==> config.mk <==
export PLATFORM = asap7
export DESIGN_NAME = matrix_stream_loader
export DESIGN_NICKNAME = d
export VERILOG_FILES = /design/src/rtl/matrix_stream_loader.sv
export SDC_FILE = /design/constraint.sdc
export NUM_CORES = 1
export LEC_CHECK = 0
export ABC_AREA = 1
export BUFFER_PORTS_ARGS = -buffer_cell BUFx3_ASAP7_75t_R
export CAP_MARGIN = 20
export CORE_ASPECT_RATIO = 0.75
export CORE_UTILIZATION = 52
export CORNER = WC
export DETAILED_ROUTE_END_ITERATION = 10
export HOLD_SLACK_MARGIN = 10.0
export PLACE_DENSITY_LB_ADDON = 0.15
export REMOVE_ABC_BUFFERS = 1
export SLEW_MARGIN = 20
export SYNTH_ARGS = -nofsm -noshare
export SYNTH_HDL_FRONTEND = slang
export SYNTH_SLANG_ARGS = --single-unit
==> constraint.sdc <==
# times in ps, capacitances in fF
create_clock -name clk -period 360 [get_ports clk]
set_clock_uncertainty 20 [all_clocks]
set_input_delay 0 -clock clk [delete_from_list [all_inputs] [get_ports clk]]
set_output_delay 0 -clock clk [all_outputs]
set_load 10 [all_outputs]
==> src/rtl/matrix_stream_loader.sv <==
// matrix_stream_loader: streams matrix A then B over valid/ready, packs them and strobes load_n
module matrix_stream_loader #(
    parameter int A_ROW = 2,
    parameter int A_COL = 2,
    parameter int B_ROW = 2,
    parameter int B_COL = 2,
    parameter int A_LEN = A_ROW*A_COL*8,
    parameter int B_LEN = B_ROW*B_COL*8
) (
    input  logic             clk,
    input  logic             rst,
    input  logic             start,
    input  logic [7:0]       in_data,
    input  logic             in_valid,
    input  logic             in_last,
    output logic             in_ready,
    output logic [A_LEN-1:0] a,
    output logic [B_LEN-1:0] b,
    output logic             load_n,
    output logic             busy,
    output logic             done,
    output logic             err
);
    localparam int A_N = A_ROW*A_COL;
    localparam int B_N = B_ROW*B_COL;
    localparam int MAX_N = (A_N > B_N) ? A_N : B_N;
    localparam int CW = $clog2(MAX_N + 1);
    typedef enum logic [2:0] {IDLE, LOAD_A, LOAD_B, PRESENT, DONE} state_t;
    state_t           state_q, state_d;
    logic [A_LEN-1:0] a_q, a_d;
    logic [B_LEN-1:0] b_q, b_d;
    logic [CW-1:0]    cnt_q, cnt_d;
    logic             err_q, err_d;
    logic             in_ready_q, in_ready_d;
    logic             load_n_q, load_n_d;
    logic             busy_q, busy_d;
    logic             done_q, done_d;
    logic             xfer;
    assign xfer     = in_valid && in_ready_q;
    assign in_ready = in_ready_q;
    assign a        = a_q;
    assign b        = b_q;
    assign load_n   = load_n_q;
    assign busy     = busy_q;
    assign done     = done_q;
    assign err      = err_q;
    // next-state, packing and error tracking; outputs are decoded from the next state so they register with it
    always_comb begin
        state_d = state_q;
        a_d     = a_q;
        b_d     = b_q;
        cnt_d   = cnt_q;
        err_d   = err_q;
        case (state_q)
            IDLE, DONE: begin
                if (start) begin
                    if (A_COL != B_ROW) begin
                        err_d = 1'b1;
                    end else begin
                        a_d     = '0;
                        b_d     = '0;
                        cnt_d   = '0;
                        err_d   = 1'b0;
                        state_d = LOAD_A;
                    end
                end
            end
            LOAD_A: begin
                if (xfer) begin
                    a_d[8*(A_N-1-int'(cnt_q)) +: 8] = in_data;
                    err_d = err_q | in_last;
                    if (cnt_q == CW'(A_N-1)) begin
                        cnt_d   = '0;
                        state_d = LOAD_B;
                    end else begin
                        cnt_d = cnt_q + CW'(1);
                    end
                end
            end
            LOAD_B: begin
                if (xfer) begin
                    b_d[8*(B_N-1-int'(cnt_q)) +: 8] = in_data;
                    if (cnt_q == CW'(B_N-1)) begin
                        err_d   = err_q | ~in_last;
                        cnt_d   = '0;
                        state_d = PRESENT;
                    end else begin
                        err_d = err_q | in_last;
                        cnt_d = cnt_q + CW'(1);
                    end
                end
            end
            PRESENT: state_d = DONE;
            default: state_d = IDLE;
        endcase
        in_ready_d = (state_d == LOAD_A) || (state_d == LOAD_B);
        load_n_d   = state_d != PRESENT;
        busy_d     = (state_d == LOAD_A) || (state_d == LOAD_B) || (state_d == PRESENT);
        done_d     = state_d == DONE;
    end
    // state and registered outputs; reset drops any partial load at once
    always_ff @(posedge clk or negedge rst) begin
        if (!rst) begin
            state_q    <= IDLE;
            a_q        <= '0;
            b_q        <= '0;
            cnt_q      <= '0;
            err_q      <= 1'b0;
            in_ready_q <= 1'b0;
            load_n_q   <= 1'b1;
            busy_q     <= 1'b0;
            done_q     <= 1'b0;
        end else begin
            state_q    <= state_d;
            a_q        <= a_d;
            b_q        <= b_d;
            cnt_q      <= cnt_d;
            err_q      <= err_d;
            in_ready_q <= in_ready_d;
            load_n_q   <= load_n_d;
            busy_q     <= busy_d;
            done_q     <= done_d;
        end
    end
endmodule

# Yosys cells after proc, flatten, opt, wreduce, memory -nomap -nowiden

Index checks and enable logic that the tools add are counted.

Flip-flop bits (word level): 75
Output and inout bits: 69
Logic and storage cells: 67

Add/subtract/negate cells: 3
Eq/ne operators: 14
Shifts and indexed selects: 2
Muxes and demuxes: 22
Bitwise gates (word level): 3
Reductions and logical operators: 14

Operator list:

| cell                                                                    | number |
|---|---|
| 32-bit one-hot mux with 2 select lines                                  | 2 |
| 32-bit two-way mux                                                      | 3 |
| 32-bit bitwise mux                                                      | 2 |
| 7-bit negator with 33-bit output                                        | 1 |
| 8-bit by 33-bit variable shift with 32-bit output, first input constant | 1 |
| 8-bit by 33-bit variable part select with 32-bit output                 | 1 |
| 3-bit two-way mux                                                       | 8 |
| 3-bit by 2-bit == test with 1-bit output, second input constant         | 5 |
| 3-bit one-hot mux with 4 select lines                                   | 1 |
| 3-bit AND reduction                                                     | 3 |
| 3-bit by 1-bit == test with 1-bit output, second input constant         | 2 |
| 3-bit == test, second input constant                                    | 2 |
| 2-bit != test, second input constant                                    | 3 |
| 3-bit one-hot mux with 2 select lines                                   | 1 |
| 2-bit nonzero test                                                      | 3 |
| 1-bit two-way mux                                                       | 4 |
| 4-bit AND reduction                                                     | 1 |
| 2-bit OR reduction                                                      | 2 |
| 2-bit by 3-bit subtractor with 4-bit output, first input constant       | 1 |
| 3-bit by 1-bit adder with 3-bit output, second input constant           | 1 |
| 3-bit zero test                                                         | 1 |
| 3-bit by 2-bit != test with 1-bit output, second input constant         | 1 |
| 1-bit one-hot mux with 3 select lines                                   | 1 |
| 3-bit nonzero test                                                      | 1 |
| 5 further kinds                                                         | 7 |

# Longest topological paths before layout

Gate-level depths: netlist (run 1).

Word-level depth: 7
Mapped depth: 8

# Least setup slack after synthesis (run 1)

No wires, ideal clock.

Kind: reg2reg
Start: register, netlist name done
End: register b_q[25], in the netlist b[25]
Library setup time: 36.9 ps
Data arrival time: 399.0 ps
Data required time: 303.1 ps
Path slack: -95.9 ps
Cell stages (with the launch flop): 7
Buffers on the path: 1
Cells stage by stage: DFFASRHQNx1 > INVx2 > NOR3x2 > AOI21x1 > BUFx2 > OAI21x1 > OAI21x1

RTL lines:

| item                   | line | text |
|---|---|---|
| end signal: assignment | 106  | `b_q <= '0;` |
| end signal: assignment | 116  | `b_q <= b_d;` |
| end: declaration       | 31   | `logic [B_LEN-1:0] b_q, b_d;` |

# Worst setup path after layout (run 1)

Start: register state_q[0]
End: register a_q[11], in the netlist a[11]

Longest elaborated chain between the ends: 4
Elaborated cells on any way between the ends: 9
Those cells by class: 4 x eq/ne; 1 x mux; 4 x reduce/logical

RTL lines:

| item                                                                        | line | text |
|---|---|---|
| start: declaration                                                          | 29   | `state_t state_q, state_d;` |
| start signal: assignment                                                    | 114  | `state_q <= state_d;` |
| 3-bit == test / 3-bit zero test (equally long branches)                     | 54   | `case (state_q)` |
| 2-bit OR reduction                                                          | 54   |  |
| 2-bit != test (no source line) / 2-bit nonzero test (equally long branches) | n/a  |  |
| 3-bit AND reduction (no source line)                                        | n/a  |  |
| end signal: assignment                                                      | 105  | `a_q <= '0;` |
| end signal: assignment                                                      | 115  | `a_q <= a_d;` |
| end: declaration                                                            | 30   | `logic [A_LEN-1:0] a_q, a_d;` |

Parallel ways exist; a longest one is shown, timed or not.
A chain may end at the register's enable or synchronous reset.

==> summary by stage, run 1 <==
STA
The final sum of negative setup slack is -1403 ps. Headroom to the max-slew limit came out at a little under half. Setup repair after global routing could not meet its margin everywhere. Static timing analysis puts the maximum clock frequency at 2570 MHz. The share of the cycle needed by the critical path after routing is 108.1%. The number of setup violations in the final report is 69.

The smallest clock period supported by the final layout is computed as between 300 and 400 ps. The max-slew violation count came to 0. The worst hold-check slack is between 20 and 25 ps. The worst-margin pin slew is 172.9 ps. Setup slack on the critical path of the routed design comes to -29.04 ps.

The count of endpoints failing hold in the final timing report is 0.

Synthesis
The synthesized area per cell is 0.1401 µm². The most area-hungry cell type in the Yosys netlist is DFFASRHQNx1_ASAP7_75t_R. The synthesized netlist cell count is around 440. The count of synthesis-stage warnings from yosys is 1. In the synthesized netlist the dominant register cell turns out to be DFFASRHQNx1_ASAP7_75t_R. In this run the cell area of the synthesized design comes to about 62 µm². After synthesis, the netlist uses 26 different library cells.

Counting flops with an async set or reset pin after synthesis yields a share of between 90% and 100%. The flop and latch count out of synthesis is 74. After synthesis, flip-flops and latches occupy between 40% and 50% of the total area. Ranked by total cell area, the synthesized netlist is headed by DFFASRHQNx1_ASAP7_75t_R, OAI21x1_ASAP7_75t_R, OR3x1_ASAP7_75t_R.

Summed over its instances, the top area cell type makes up a little under half of the synthesized netlist area.

Global route
The remaining global-route overflow is 0. The total global-route track usage is around 11%. The wire length of the first global-routing pass is ~2.3 mm. Entering global routing, the biggest net connects 31 pins. The via count of the first global-routing pass came to ~4600.

CTS
The clock sink total is 74. Clock tree synthesis selected as its root buffer the cell BUFx4_ASAP7_75t_R. After clock tree synthesis, the clock-pin slew on the worst setup and hold paths is 34 ps. The number of buffers added by the clock tree synthesis step is 9. CTS built an H-tree with a depth of 3. TritonCTS built the clock tree.

The maximum clock path buffer count is 2. The clock reaches the later pin of the worst-skew pair after around 92 ps.

Setup path
STA classifies the critical path startpoint as a flop. For the worst setup path, the data required time is about 400 ps. The number of cells on the worst reg-to-reg path is 8. The endpoint identified for the worst register-to-register timing path is a[11]. STA puts the critical path data arrival time at ~430 ps.

The startpoint of the worst register-to-register path is state_q[0]. Across all register-to-register paths, the minimum setup slack is -29 ps. The worst setup path is captured at a flop.

The kind of critical path is flop to flop. In this run the worst path has a maximum fanout of 12.

Routing
The routed wire length is roughly 1.5 mm. The overall via count from detail_route is between 5000 and 6000. The wire length per cell after detailed routing is 1.832 µm. The DRC violation count after routing is 0. The count of nets left with antenna violations once routing finished came out at 0. The number of DRC markers in iteration 0 is 86.

Using the TritonRoute via totals, the vias-per-cell ratio works out to between 6 and 7. For this run, the detailed router's first-pass iteration total came to 4.

Die
After floorplanning, the core was sized to cover about 120 µm². 82 I/O pins were placed. The floorplan step defined a die boundary enclosing 167.9 µm². The floorplan has 34 rows. The die height is approximately 11 µm. The width of the chip is about 15 µm. The initial standard-cell utilization of the core is ~54%.

Cells and area
The final antenna diode count is 0. The number of nets at the end of the flow is 732. The layout overhead on the synthesized area is 40.43%. The post-route netlist has between 30% and 40% of its cells at a drive strength greater than 1.

Outcome
The checks that failed: negative setup slack. The flow ran to the end, but the final reports show violations.

Pwr
The power per unit of standard cell area is 12460 mW/mm². The leakage power is around 1100 nW. VDD sags by at most ~4.5 mV.

Placement
The placer's final routability congestion estimate is 0.5716. Summed over all nets, the half-perimeter wirelength after detailed placement is ~960 µm. The count of buffers added on input and output ports is 81.

Min path
The worst hold path class is input pin to async pin.

Run
The number of violations of the max-capacitance limit is 0.
sequential cells by signal (all words and copies together), names as in the netlist:
| signal | cells |
|---|---|
| err | 1 |
| b | 32 |
| a | 32 |
| load_n | 1 |
| done | 1 |
| in_ready | 1 |
| state_q | 2 |
| cnt_q | 3 |
| busy | 1 |
per-layer routing:
| layer | routed length (µm) | vias to the layer above | track usage, % |
|---|---|---|---|
| M3 | 719 | 378 | 21.25 |
| M4 | 193 | 50 | 4.004 |
| M2 | 501 | 2748 | 25.36 |
| M5 | 37 | 0 | 2.463 |
| M6 | 0 | 0 | 0 |
| M1 | - | 1901 | - |
| M7 | 0 | - | 0 |
layout by cell type, fill, tap and decap left out, drive strengths merged, types with 2 or more instances in the layout:
| cell | n |
|---|---|
| NOR2 | 13 |
| AND3 | 11 |
| AOI21 | 7 |
| NAND3 | 4 |
| INV | 89 |
| NOR3 | 2 |
| OAI21 | 125 |
| AND2 | 7 |
| TIEHI | 74 |
| BUF | 234 |
| NAND2 | 24 |
| DFFASRHQN | 74 |
| OR3 | 57 |
area by class of cell:
| type | count | area [µm²] |
|---|---|---|
| inverter | 89 | 4.068 |
| timing repair buffer | 218 | 20.21 |
| sequential | 74 | 28.05 |
| tap | 68 | 1.983 |
| clock buffer | 16 | 1.925 |
| multi-input combinational | 253 | 27.89 |
| fill | 563 | 28.14 |
| tie | 74 | 3.237 |
worst max-delay path, stage by stage, from the launching register on:
cell	delay, ps
DFFASRHQNx1_ASAP7_75t_R	99
BUFx3_ASAP7_75t_R	36
BUFx3_ASAP7_75t_R	31
NOR2x1_ASAP7_75t_R	26
AOI21x1_ASAP7_75t_R	20
BUFx6f_ASAP7_75t_R	40
BUFx12f_ASAP7_75t_R	36
BUFx2_ASAP7_75t_R	33
OAI21x1_ASAP7_75t_R	17
synthesized netlist by cell type (2+ instances only):
cell / count
BUFx6f_ASAP7_75t_R: 9
AND2x2_ASAP7_75t_R: 7
OR3x1_ASAP7_75t_R: 57
DFFASRHQNx1_ASAP7_75t_R: 74
AND3x1_ASAP7_75t_R: 9
INVx1_ASAP7_75t_R: 81
OAI21x1_ASAP7_75t_R: 125
NOR2x2_ASAP7_75t_R: 3
NAND3x2_ASAP7_75t_R: 2
NOR2x1_ASAP7_75t_R: 10
BUFx3_ASAP7_75t_R: 6
INVx3_ASAP7_75t_R: 2
BUFx2_ASAP7_75t_R: 12
NOR3x2_ASAP7_75t_R: 2
AOI21x1_ASAP7_75t_R: 7
NAND2x2_ASAP7_75t_R: 2
INVx2_ASAP7_75t_R: 6
NAND2x1_ASAP7_75t_R: 22
kinds of logic after synthesis:
kind of cell,after synthesis,synth area share (%)
AOI/OAI and AO/OA,135,25.24
buffers and inverters,117,11.04
DFF,74,45.09
other,1,0.07031
and+or+nand+nor,117,18.56
power breakdown:
| part | internal, mW | switching (mW) | total (mW) |
|---|---|---|---|
| combinational | 0.281 | 0.463 | 0.745 |
| clock | 0.0759 | 0.0646 | 0.140 |
| sequential | 0.188 | 0.0146 | 0.203 |
| total | 0.545 | 0.542 | 1.09 |
what timing repair did:
item | in CTS | in global routing
hold buffers | 47 | 0
endpoints found under the hold margin | 146 | 0
setup endpoints to repair | 69 | 70
gates cloned | 6 | 0
setup buffers | 22 | 8
gates resized for setup | 32 | 19
pin swaps | 5 | 13
stage by stage:
stage                     worst slack, ps  instance area (µm²)  power, mW  utilization, %  cells
after floorplan                    -505.1                62.58     0.5776               -    489
after global placement             -28.17                77.04     0.8364           66.70    693
after detailed placement           -34.30                77.04     0.8432           66.70    693
after CTS                          -21.97                85.98      1.067           74.44    784
after global routing               -37.46                87.36      1.123           75.64    792
final                              -29.04                87.36      1.088           75.64    792
worst max-delay path by stage:
| stage | startpoint | slack (ps) | end |
|---|---|---|---|
| floorplan | state_q[1] | -505 | a[0] |
| global placement | state_q[0] | -28 | a[22] |
| detailed placement | state_q[0] | -34 | a[21] |
| CTS | state_q[0] | -22 | a[11] |
| global route | state_q[1] | -37 | b[0] |
| finish | state_q[0] | -29 | a[11] |
No activity file was read; power rests on OpenSTA's default activity.
==> run 2: changes to the inputs <==
==> constraint.sdc (replaced) <==
# times in ps, capacitances in fF
create_clock -name clk -period 360 [get_ports clk]
set_clock_uncertainty 20 [all_clocks]
set_input_delay 18 -clock clk [delete_from_list [all_inputs] [get_ports clk]]
set_output_delay 18 -clock clk [all_outputs]
set_load 5 [all_outputs]
==> summary by stage, run 2 (synthesis gave the netlist of run 1 again) <==
Outcome
The flow ran to the end, but the final reports show violations. The checks that failed: negative setup slack.

Routing
The overall via count from detail_route was 5111 (+0.67%). The wire length per cell after detailed routing came to 1.837 µm (+0.25%). The length of routed wiring on M2 is 532 µm (+6.2%). The number of detailed-routing iterations run before antenna repair is 4 (unchanged). The remaining antenna violation count is 0 (unchanged). The number of DRC markers in iteration 0 is 71 (-17%). The via density per instance came to 6.519 (+1.7%). The M3 wirelength from detailed routing is 698 µm (-2.9%). The routed wire length is 1.440 mm (-0.76%).

The DRC violation count after routing is 0 (unchanged). The routed length on M4 is 171 µm (-11%).

Min path
Along the worst hold path, the cell count comes to 6. The worst hold path class is input pin to flop. The sink of the worst hold path is load_n.

The startpoint of the lowest-slack hold path is in_valid.

STA
The share of the cycle needed by the critical path after routing is 110.9% (+2.9 points). Setup repair after global routing could not meet its margin everywhere. The worst hold-check slack is 19.56 ps (-1.773 ps).

The worst-margin pin slew is 208.7 ps (+35.81 ps). The minimum clock period came to 399.3 ps (+10.30 ps). The final sum of negative setup slack came to -2057 ps (-653.9 ps). The max-slew violation count is 0 (unchanged).

The number of setup violations in the final report came to 68 (-1.4%). The relative max-transition margin is 34.78% (-11 points). The setup slack of the critical path after layout came to -39.35 ps (-10.30 ps). The fmax is 2504 MHz (-2.6%). The count of endpoints failing hold in the final timing report is 0 (unchanged).

Setup path
The count of cells along the worst register-to-register path is 8 (unchanged). The required time at the worst-slack endpoint is 403 ps (about the same). The worst setup path is launched from a flop.

Traced cell by cell, the critical path runs through BUFx3, NAND2x2, NOR2x2, AOI21x1, BUFx6f, BUFx12f, OAI21x1, OAI21x1. The endpoint identified for the worst register-to-register timing path is b[25]. The biggest fanout along the worst timing path is 7 (-5). The delay of the slowest cell on the worst path came to 111 ps (+12 ps). The worst register-to-register path begins at state_q[0]. The minimum setup slack among reg-to-reg paths is -39 ps (-10 ps). The kind of critical path is flop to flop. The highest-delay cell along the critical path is DFFASRHQNx1_ASAP7_75t_R. The most common cell type on the critical path is OAI21x1_ASAP7_75t_R.

The launch point of the critical path is state_q[0]. The arrival time reported for the critical path endpoint came to 442 ps (+9 ps). The worst setup path is captured at a flop.

Placement
The detailed placer's ending HPWL was 965.3 µm (+0.73%). The post-detailed-placement cell area came to 77.43 µm² (+0.51%). The cell count after placement is 698 (+0.72%). The count of input and output buffers is 81 (unchanged).

The placer's final routability congestion estimate is 0.5792 (+1.3%).

Global route
The via count of the first global-routing pass is 4724 (+2.2%). The wire length of the first global-routing pass is 2.291 mm (-0.95%). The maximum number of pins on one net before global-route repair is 30 (-3.2%). The remaining global-route overflow came to 0 (unchanged). The total global-route track usage came to 10.60% (-0.20 points).

CTS
The number of levels the H-tree was split into is 3 (unchanged). The CTS tree is built. The number of buffers added by the clock tree synthesis step was 9 (unchanged). The buffer type at the clock tree root is BUFx4_ASAP7_75t_R. The maximum clock path buffer count is 2 (unchanged). The insertion delay to the later sink of the worst-skew pair is 92 ps (about the same). The clock-pin slew reported for the worst setup and hold paths after clock tree synthesis came to 34 ps (about the same). The clock sink total is 74 (unchanged).

Die
The number of top-level design ports was 82 (unchanged). The area of the placeable core is 115.5 µm² (unchanged). The initial standard-cell utilization of the core is 53.86% (unchanged). The width of the chip is 14.63 µm (unchanged). The area of the die is 167.9 µm² (unchanged).

The number of placement rows is 34 (unchanged). The die height is 11.47 µm (unchanged).

Pwr
The leakage power was 1087 nW (+1.1%). The final total power was 1.051 mW (-3.5%). The total internal power is 0.5703 mW (+4.6%). The largest voltage drop on the vdd net came to 4.739 mV (+5.1%).

The power per unit of standard cell area is 12000 mW/mm² (-3.7%). The proportion of power drawn by combinational gates is 67.0% (-1.4 points). The proportion of total power due to net switching is 45.61% (-4.2 points). The relative contribution of the clock network to total power is 13.6% (+0.7 points). The total net switching power is 0.4792 mW (-12%). The register share of total power was 19.5% (+0.8 points).

Cells and area
The sequential cell area in the final layout was 28.05 µm² (unchanged). Leaving out fill and tap cells, the most frequent cells in the layout are OAI21x1_ASAP7_75t_R, BUFx3_ASAP7_75t_R, INVx1_ASAP7_75t_R. The final antenna diode count came to 0 (unchanged). The number of inserted filler cells in the final layout is 570 (+1.2%).

Compared with the post-synthesis result, the final layout area differs by 40.78%. The final standard cell area without fillers came to 87.58 µm² (+0.25%). The most frequent standard cell in the layout excluding fill and tap cells is OAI21x1_ASAP7_75t_R. The number of nets at the end of the flow was 724 (-1.1%).

The count of placed standard cells in the final layout, fillers left out is 784 (-1.0%). The combined area of the multi-input logic cells is 27.60 µm² (-1.0%). The share of layout cells above drive strength 1 is 36.03% (-0.71 points).

Run
The number of violations of the max-capacitance limit came to 0 (unchanged).
[run 2: power groups by stage]
stage	Clock (mW)	Combinational (mW)	Sequential, mW
final	0.143	0.703	0.204
after detailed placement	0	0.570	0.209
after global routing	0.150	0.730	0.206
after CTS	0.144	0.642	0.205
after global placement	0	0.563	0.208
after floorplan	0	0.334	0.194
[run 2: stage by stage]
| step | setup WS, ps | utilization [%] |
|---|---|---|
| CTS | -29.11 | 73.35 |
| floorplan | -505.1 | - |
| global placement | -28.26 | 67.04 |
| global route | -45.59 | 75.83 |
| detailed placement | -39.10 | 67.04 |
| finish | -39.35 | 75.83 |
[run 2: worst max-delay path by stage]
stage | endpoint | slack (ps) | cells after the start
final | b[25] | -39 | 8
after global routing | b[2] | -46 | 8
after CTS | a[26] | -29 | 7
after detailed placement | a[29] | -39 | 6
after global placement | a[29] | -28 | 6
after floorplan | a[0] | -505 | 5
[run 2: critical path: cells and delay by family (launching register included)]
family                 cells  cell delay [ps]
buffers and inverters      3              118
DFF                        1              111
AOI/OAI and AO/OA          3               73
and+or+nand+nor            2               44
[run 2: layer usage]
layer / part of all wire, % / vias up / GRT usage (%)
M7: 0 / - / 0
M6: 0 / 0 / 0
M5: 2.6 / 0 / 2.634
M4: 12 / 55 / 3.456
M3: 48 / 336 / 20.75
M2: 37 / 2837 / 25.28
M1: - / 1883 / -
[run 2: layout make-up]
type	count	share of cell area (%)
flip-flops and latches	74	32.03
multi-input cells	252	31.51
well taps	68	2.264
repair buffers	211	23.59
clock buffers	16	2.281
tie cells	74	3.696
inverters	89	4.628
[run 2: repair_timing]
| item | 4_1_cts | 5_1_grt |
|---|---|---|
| gates resized for setup | 33 | 31 |
| endpoints found under the hold margin | 117 | 0 |
| setup buffers | 14 | 18 |
| pin swaps | 15 | 30 |
| endpoints found under the setup margin | 68 | 70 |
| cloned | 4 | 1 |
| hold buffers | 35 | 0 |
==> run 3: changes to the inputs <==
ABC_AREA = 0   (was 1)
CORE_UTILIZATION = 50   (was 52)
==> summary by stage, run 3 <==
Synthesis
The mapped cell area is 51.40 µm² (-17%). The distinct cell type count after synthesis was 28 (+7.7%). Among all flip-flop cells after synthesis, the most frequent one is DFFASRHQNx1_ASAP7_75t_R. Of all cell types, the one taking the most synthesized area is DFFASRHQNx1_ASAP7_75t_R.

The fraction of synthesis flops using an asynchronous set or reset pin is 100.0% (unchanged). The flop and latch count out of synthesis is 74 (unchanged). The most common cell in the synthesized netlist is INVx1_ASAP7_75t_R. Ranked by total cell area, the synthesized netlist is headed by DFFASRHQNx1_ASAP7_75t_R, AO32x1_ASAP7_75t_R, BUFx2_ASAP7_75t_R.

The sequential element share of the synthesized area is 54.58% (+9.5 points). The count of synthesis-stage warnings from yosys is 1 (unchanged). Counting instances in the post-synthesis netlist gives the leading cell types as INVx1_ASAP7_75t_R, DFFASRHQNx1_ASAP7_75t_R, BUFx2_ASAP7_75t_R. The synthesized netlist cell count is 359 (-19%). The synthesized area per cell is 0.1432 µm² (+2.2%). The top cell type's share of synthesized area is 54.58% (+9.5 points).

Setup path
The count of cells along the worst register-to-register path is 5 (-3). The required time at the worst-slack endpoint is 403 ps (about the same). The worst setup path is of the flop to flop kind. The minimum setup slack among reg-to-reg paths is -28 ps (+11 ps). In this run the critical register-to-register path is captured at b[28].

The launch point of the critical path is state_q[1]. The startpoint kind of the worst setup timing path is a flop. STA classifies the critical path endpoint as a flop. The startpoint of the worst register-to-register path is state_q[1]. The biggest fanout along the worst timing path came to 14 (+7). The arrival time reported for the critical path endpoint is 431 ps (-11 ps).

Routing
The remaining antenna violation count is 0 (unchanged). The via density per instance is 6.606 (+1.3%). The number of DRC markers in iteration 0 is 180 (+150%). The wire length per cell after detailed routing came to 1.908 µm (+3.9%). The DRC violation count after routing is 0 (unchanged). The routed wire length is 1.114 mm (-23%). The overall via count from detail_route is 3858 (-25%). The number of detailed-routing iterations run before antenna repair is 4 (unchanged).

STA
The final sum of negative setup slack is -1375 ps (+682.3 ps). The minimum clock period is 388.0 ps (-11.35 ps). The setup slack of the critical path after layout is -28.00 ps (+11.35 ps). The relative max-transition margin was 44.80% (+10 points). The max-slew violation count is 0 (unchanged). The count of endpoints failing hold in the final timing report is 0 (unchanged). The share of the cycle needed by the critical path after routing was 107.8% (-3.2 points). Setup repair after global routing could not meet its margin everywhere. The fmax was 2577 MHz (+2.9%). The number of setup violations in the final report is 68 (unchanged). The worst-margin pin slew was 176.7 ps (-32.04 ps).

Min path
The tightest min-delay check is of the input pin to flop type. The worst hold path cell count is 4 (-2). The sink of the worst hold path is b[20]. The startpoint identified for the worst hold timing path is in_data[4].

CTS
The clock-pin slew reported for the worst setup and hold paths after clock tree synthesis is 34 ps (about the same). The clock sink total was 74 (unchanged). The number of buffers added by the clock tree synthesis step is 9 (unchanged). The insertion delay to the later sink of the worst-skew pair was 92 ps (about the same).

The number of levels the H-tree was split into is 3 (unchanged). The maximum clock path buffer count was 2 (unchanged). The buffer type at the clock tree root is BUFx4_ASAP7_75t_R.

TritonCTS built the clock tree.

Cells and area
The area growth from synthesis to layout is 28.00%. The count of placed standard cells in the final layout, fillers left out came to 584 (-26%). The number of nets at the end of the flow is 529 (-27%). The final antenna diode count came to 0 (unchanged). The share of layout cells above drive strength 1 is 38.27% (+2.2 points).

Leaving out fill and tap cells, the most frequent cells in the layout are BUFx3_ASAP7_75t_R, INVx1_ASAP7_75t_R, DFFASRHQNx1_ASAP7_75t_R, TIEHIx1_ASAP7_75t_R, AO32x1_ASAP7_75t_R. The most frequent standard cell in the layout excluding fill and tap cells is BUFx3_ASAP7_75t_R. The number of inserted filler cells in the final layout came to 528 (-7.4%).

Placement
The cell count after placement is 533 (-24%). The count of input and output buffers is 81 (unchanged). The post-placement setup slack is -35.86 ps (+3.236 ps). The detailed placer's ending HPWL is 781.2 µm (-19%). The placer's final routability congestion estimate is 0.5643 (-2.6%).

Global route
The maximum number of pins on one net before global-route repair is 34 (+13%). The via count of the first global-routing pass is 3439 (-27%). The wire length of the first global-routing pass is 1.749 mm (-24%).

The remaining global-route overflow was 0 (unchanged). The total global-route track usage is 9.515% (-1.1 points).

Run
The number of violations of the max-capacitance limit is 0 (unchanged).

Die
The die height is 10.78 µm (-6.0%). The initial standard-cell utilization of the core is 51.00% (-2.9 points). The number of placement rows is 32 (-5.9%). The area of the die was 147.8 µm² (-12%). The area of the placeable core is 100.8 µm² (-13%). The number of top-level design ports came to 82 (unchanged). The width of the chip is 13.71 µm (-6.3%).

Pwr
The final total power is 0.6843 mW (-35%). The leakage power is 751.8 nW (-31%). The power per unit of standard cell area came to 10400 mW/mm² (-13%). The largest voltage drop on the vdd net came to 2.846 mV (-40%).

Outcome
The final reports fail on negative setup slack. The run finished, with violations left.
-- run 3: kinds of logic after synthesis --
kind of cell              Yosys count  synth area share (%)
buffers and inverters             158                 18.70
other                               1               0.08511
DFF                                74                 54.58
xor gates and xnor gates            1                0.3121
and+or+nand+nor                    43                 8.085
AOI/OAI and AO/OA                  82                 18.24
-- run 3: timing repair --
| action | 4_1_cts | 5_1_grt |
|---|---|---|
| hold buffers | 29 | 2 |
| pin swaps | 18 | 13 |
| cloned | 1 | 1 |
| endpoints found under the setup margin | 70 | 71 |
| resized for setup | 21 | 9 |
| endpoints found under the hold margin | 145 | 5 |
| setup buffers | 3 | 0 |
-- run 3: worst max-delay path: stages, from the launching register on --
cell and delay, ps:
DFFASRHQNx1_ASAP7_75t_R 126, INVx4_ASAP7_75t_R 23, AND4x1_ASAP7_75t_R 56, OA21x2_ASAP7_75t_R 55, BUFx6f_ASAP7_75t_R 39, AO32x1_ASAP7_75t_R 38
-- run 3: worst max path at each step --
stage / slack [ps] / cells past startpoint / to
3_3_place_gp: -31 / 5 / b[1]
6_report: -28 / 5 / b[28]
2_1_floorplan: -95 / 5 / a[0]
5_1_grt: -36 / 5 / a[7]
4_1_cts: -21 / 6 / err
3_5_place_dp: -36 / 5 / b[2]
-- run 3: final cells by class --
type,instances,area (µm²),share of cell area [%]
Clock buffer,14,1.648,2.504
Clock inverter,1,0.07290,0.1108
Inverter,80,3.674,5.585
Multi-Input combinational cell,127,14.08,21.41
Sequential cell,74,28.05,42.64
Tap cell,64,1.866,2.837
Tie cell,74,3.237,4.920
Timing Repair Buffer,150,13.15,19.99
-- run 3: metal layers --
metal	vias to the layer above	wire (µm)	GRT usage, %
M1	1405	-	-
M2	2068	380	21.72
M3	332	514	18.12
M4	51	177	4.244
M5	2	40	2.733
M6	0	0	0
M7	-	0	0
-- run 3: metrics by stage --
step                hold WS [ps]  cell area, µm²  utilization (%)
global placement           21.21           60.52            60.06
global route               11.29           65.79            65.28
CTS                        10.02           65.32            64.81
floorplan                 -44.84           48.60                -
finish                     12.91           65.79            65.28
detailed placement         23.25           60.52            60.06
-- run 3: power by group --
group	switching (mW)	internal [mW]
clock network	0.0623	0.0656
registers	0.0146	0.181
logic	0.204	0.156
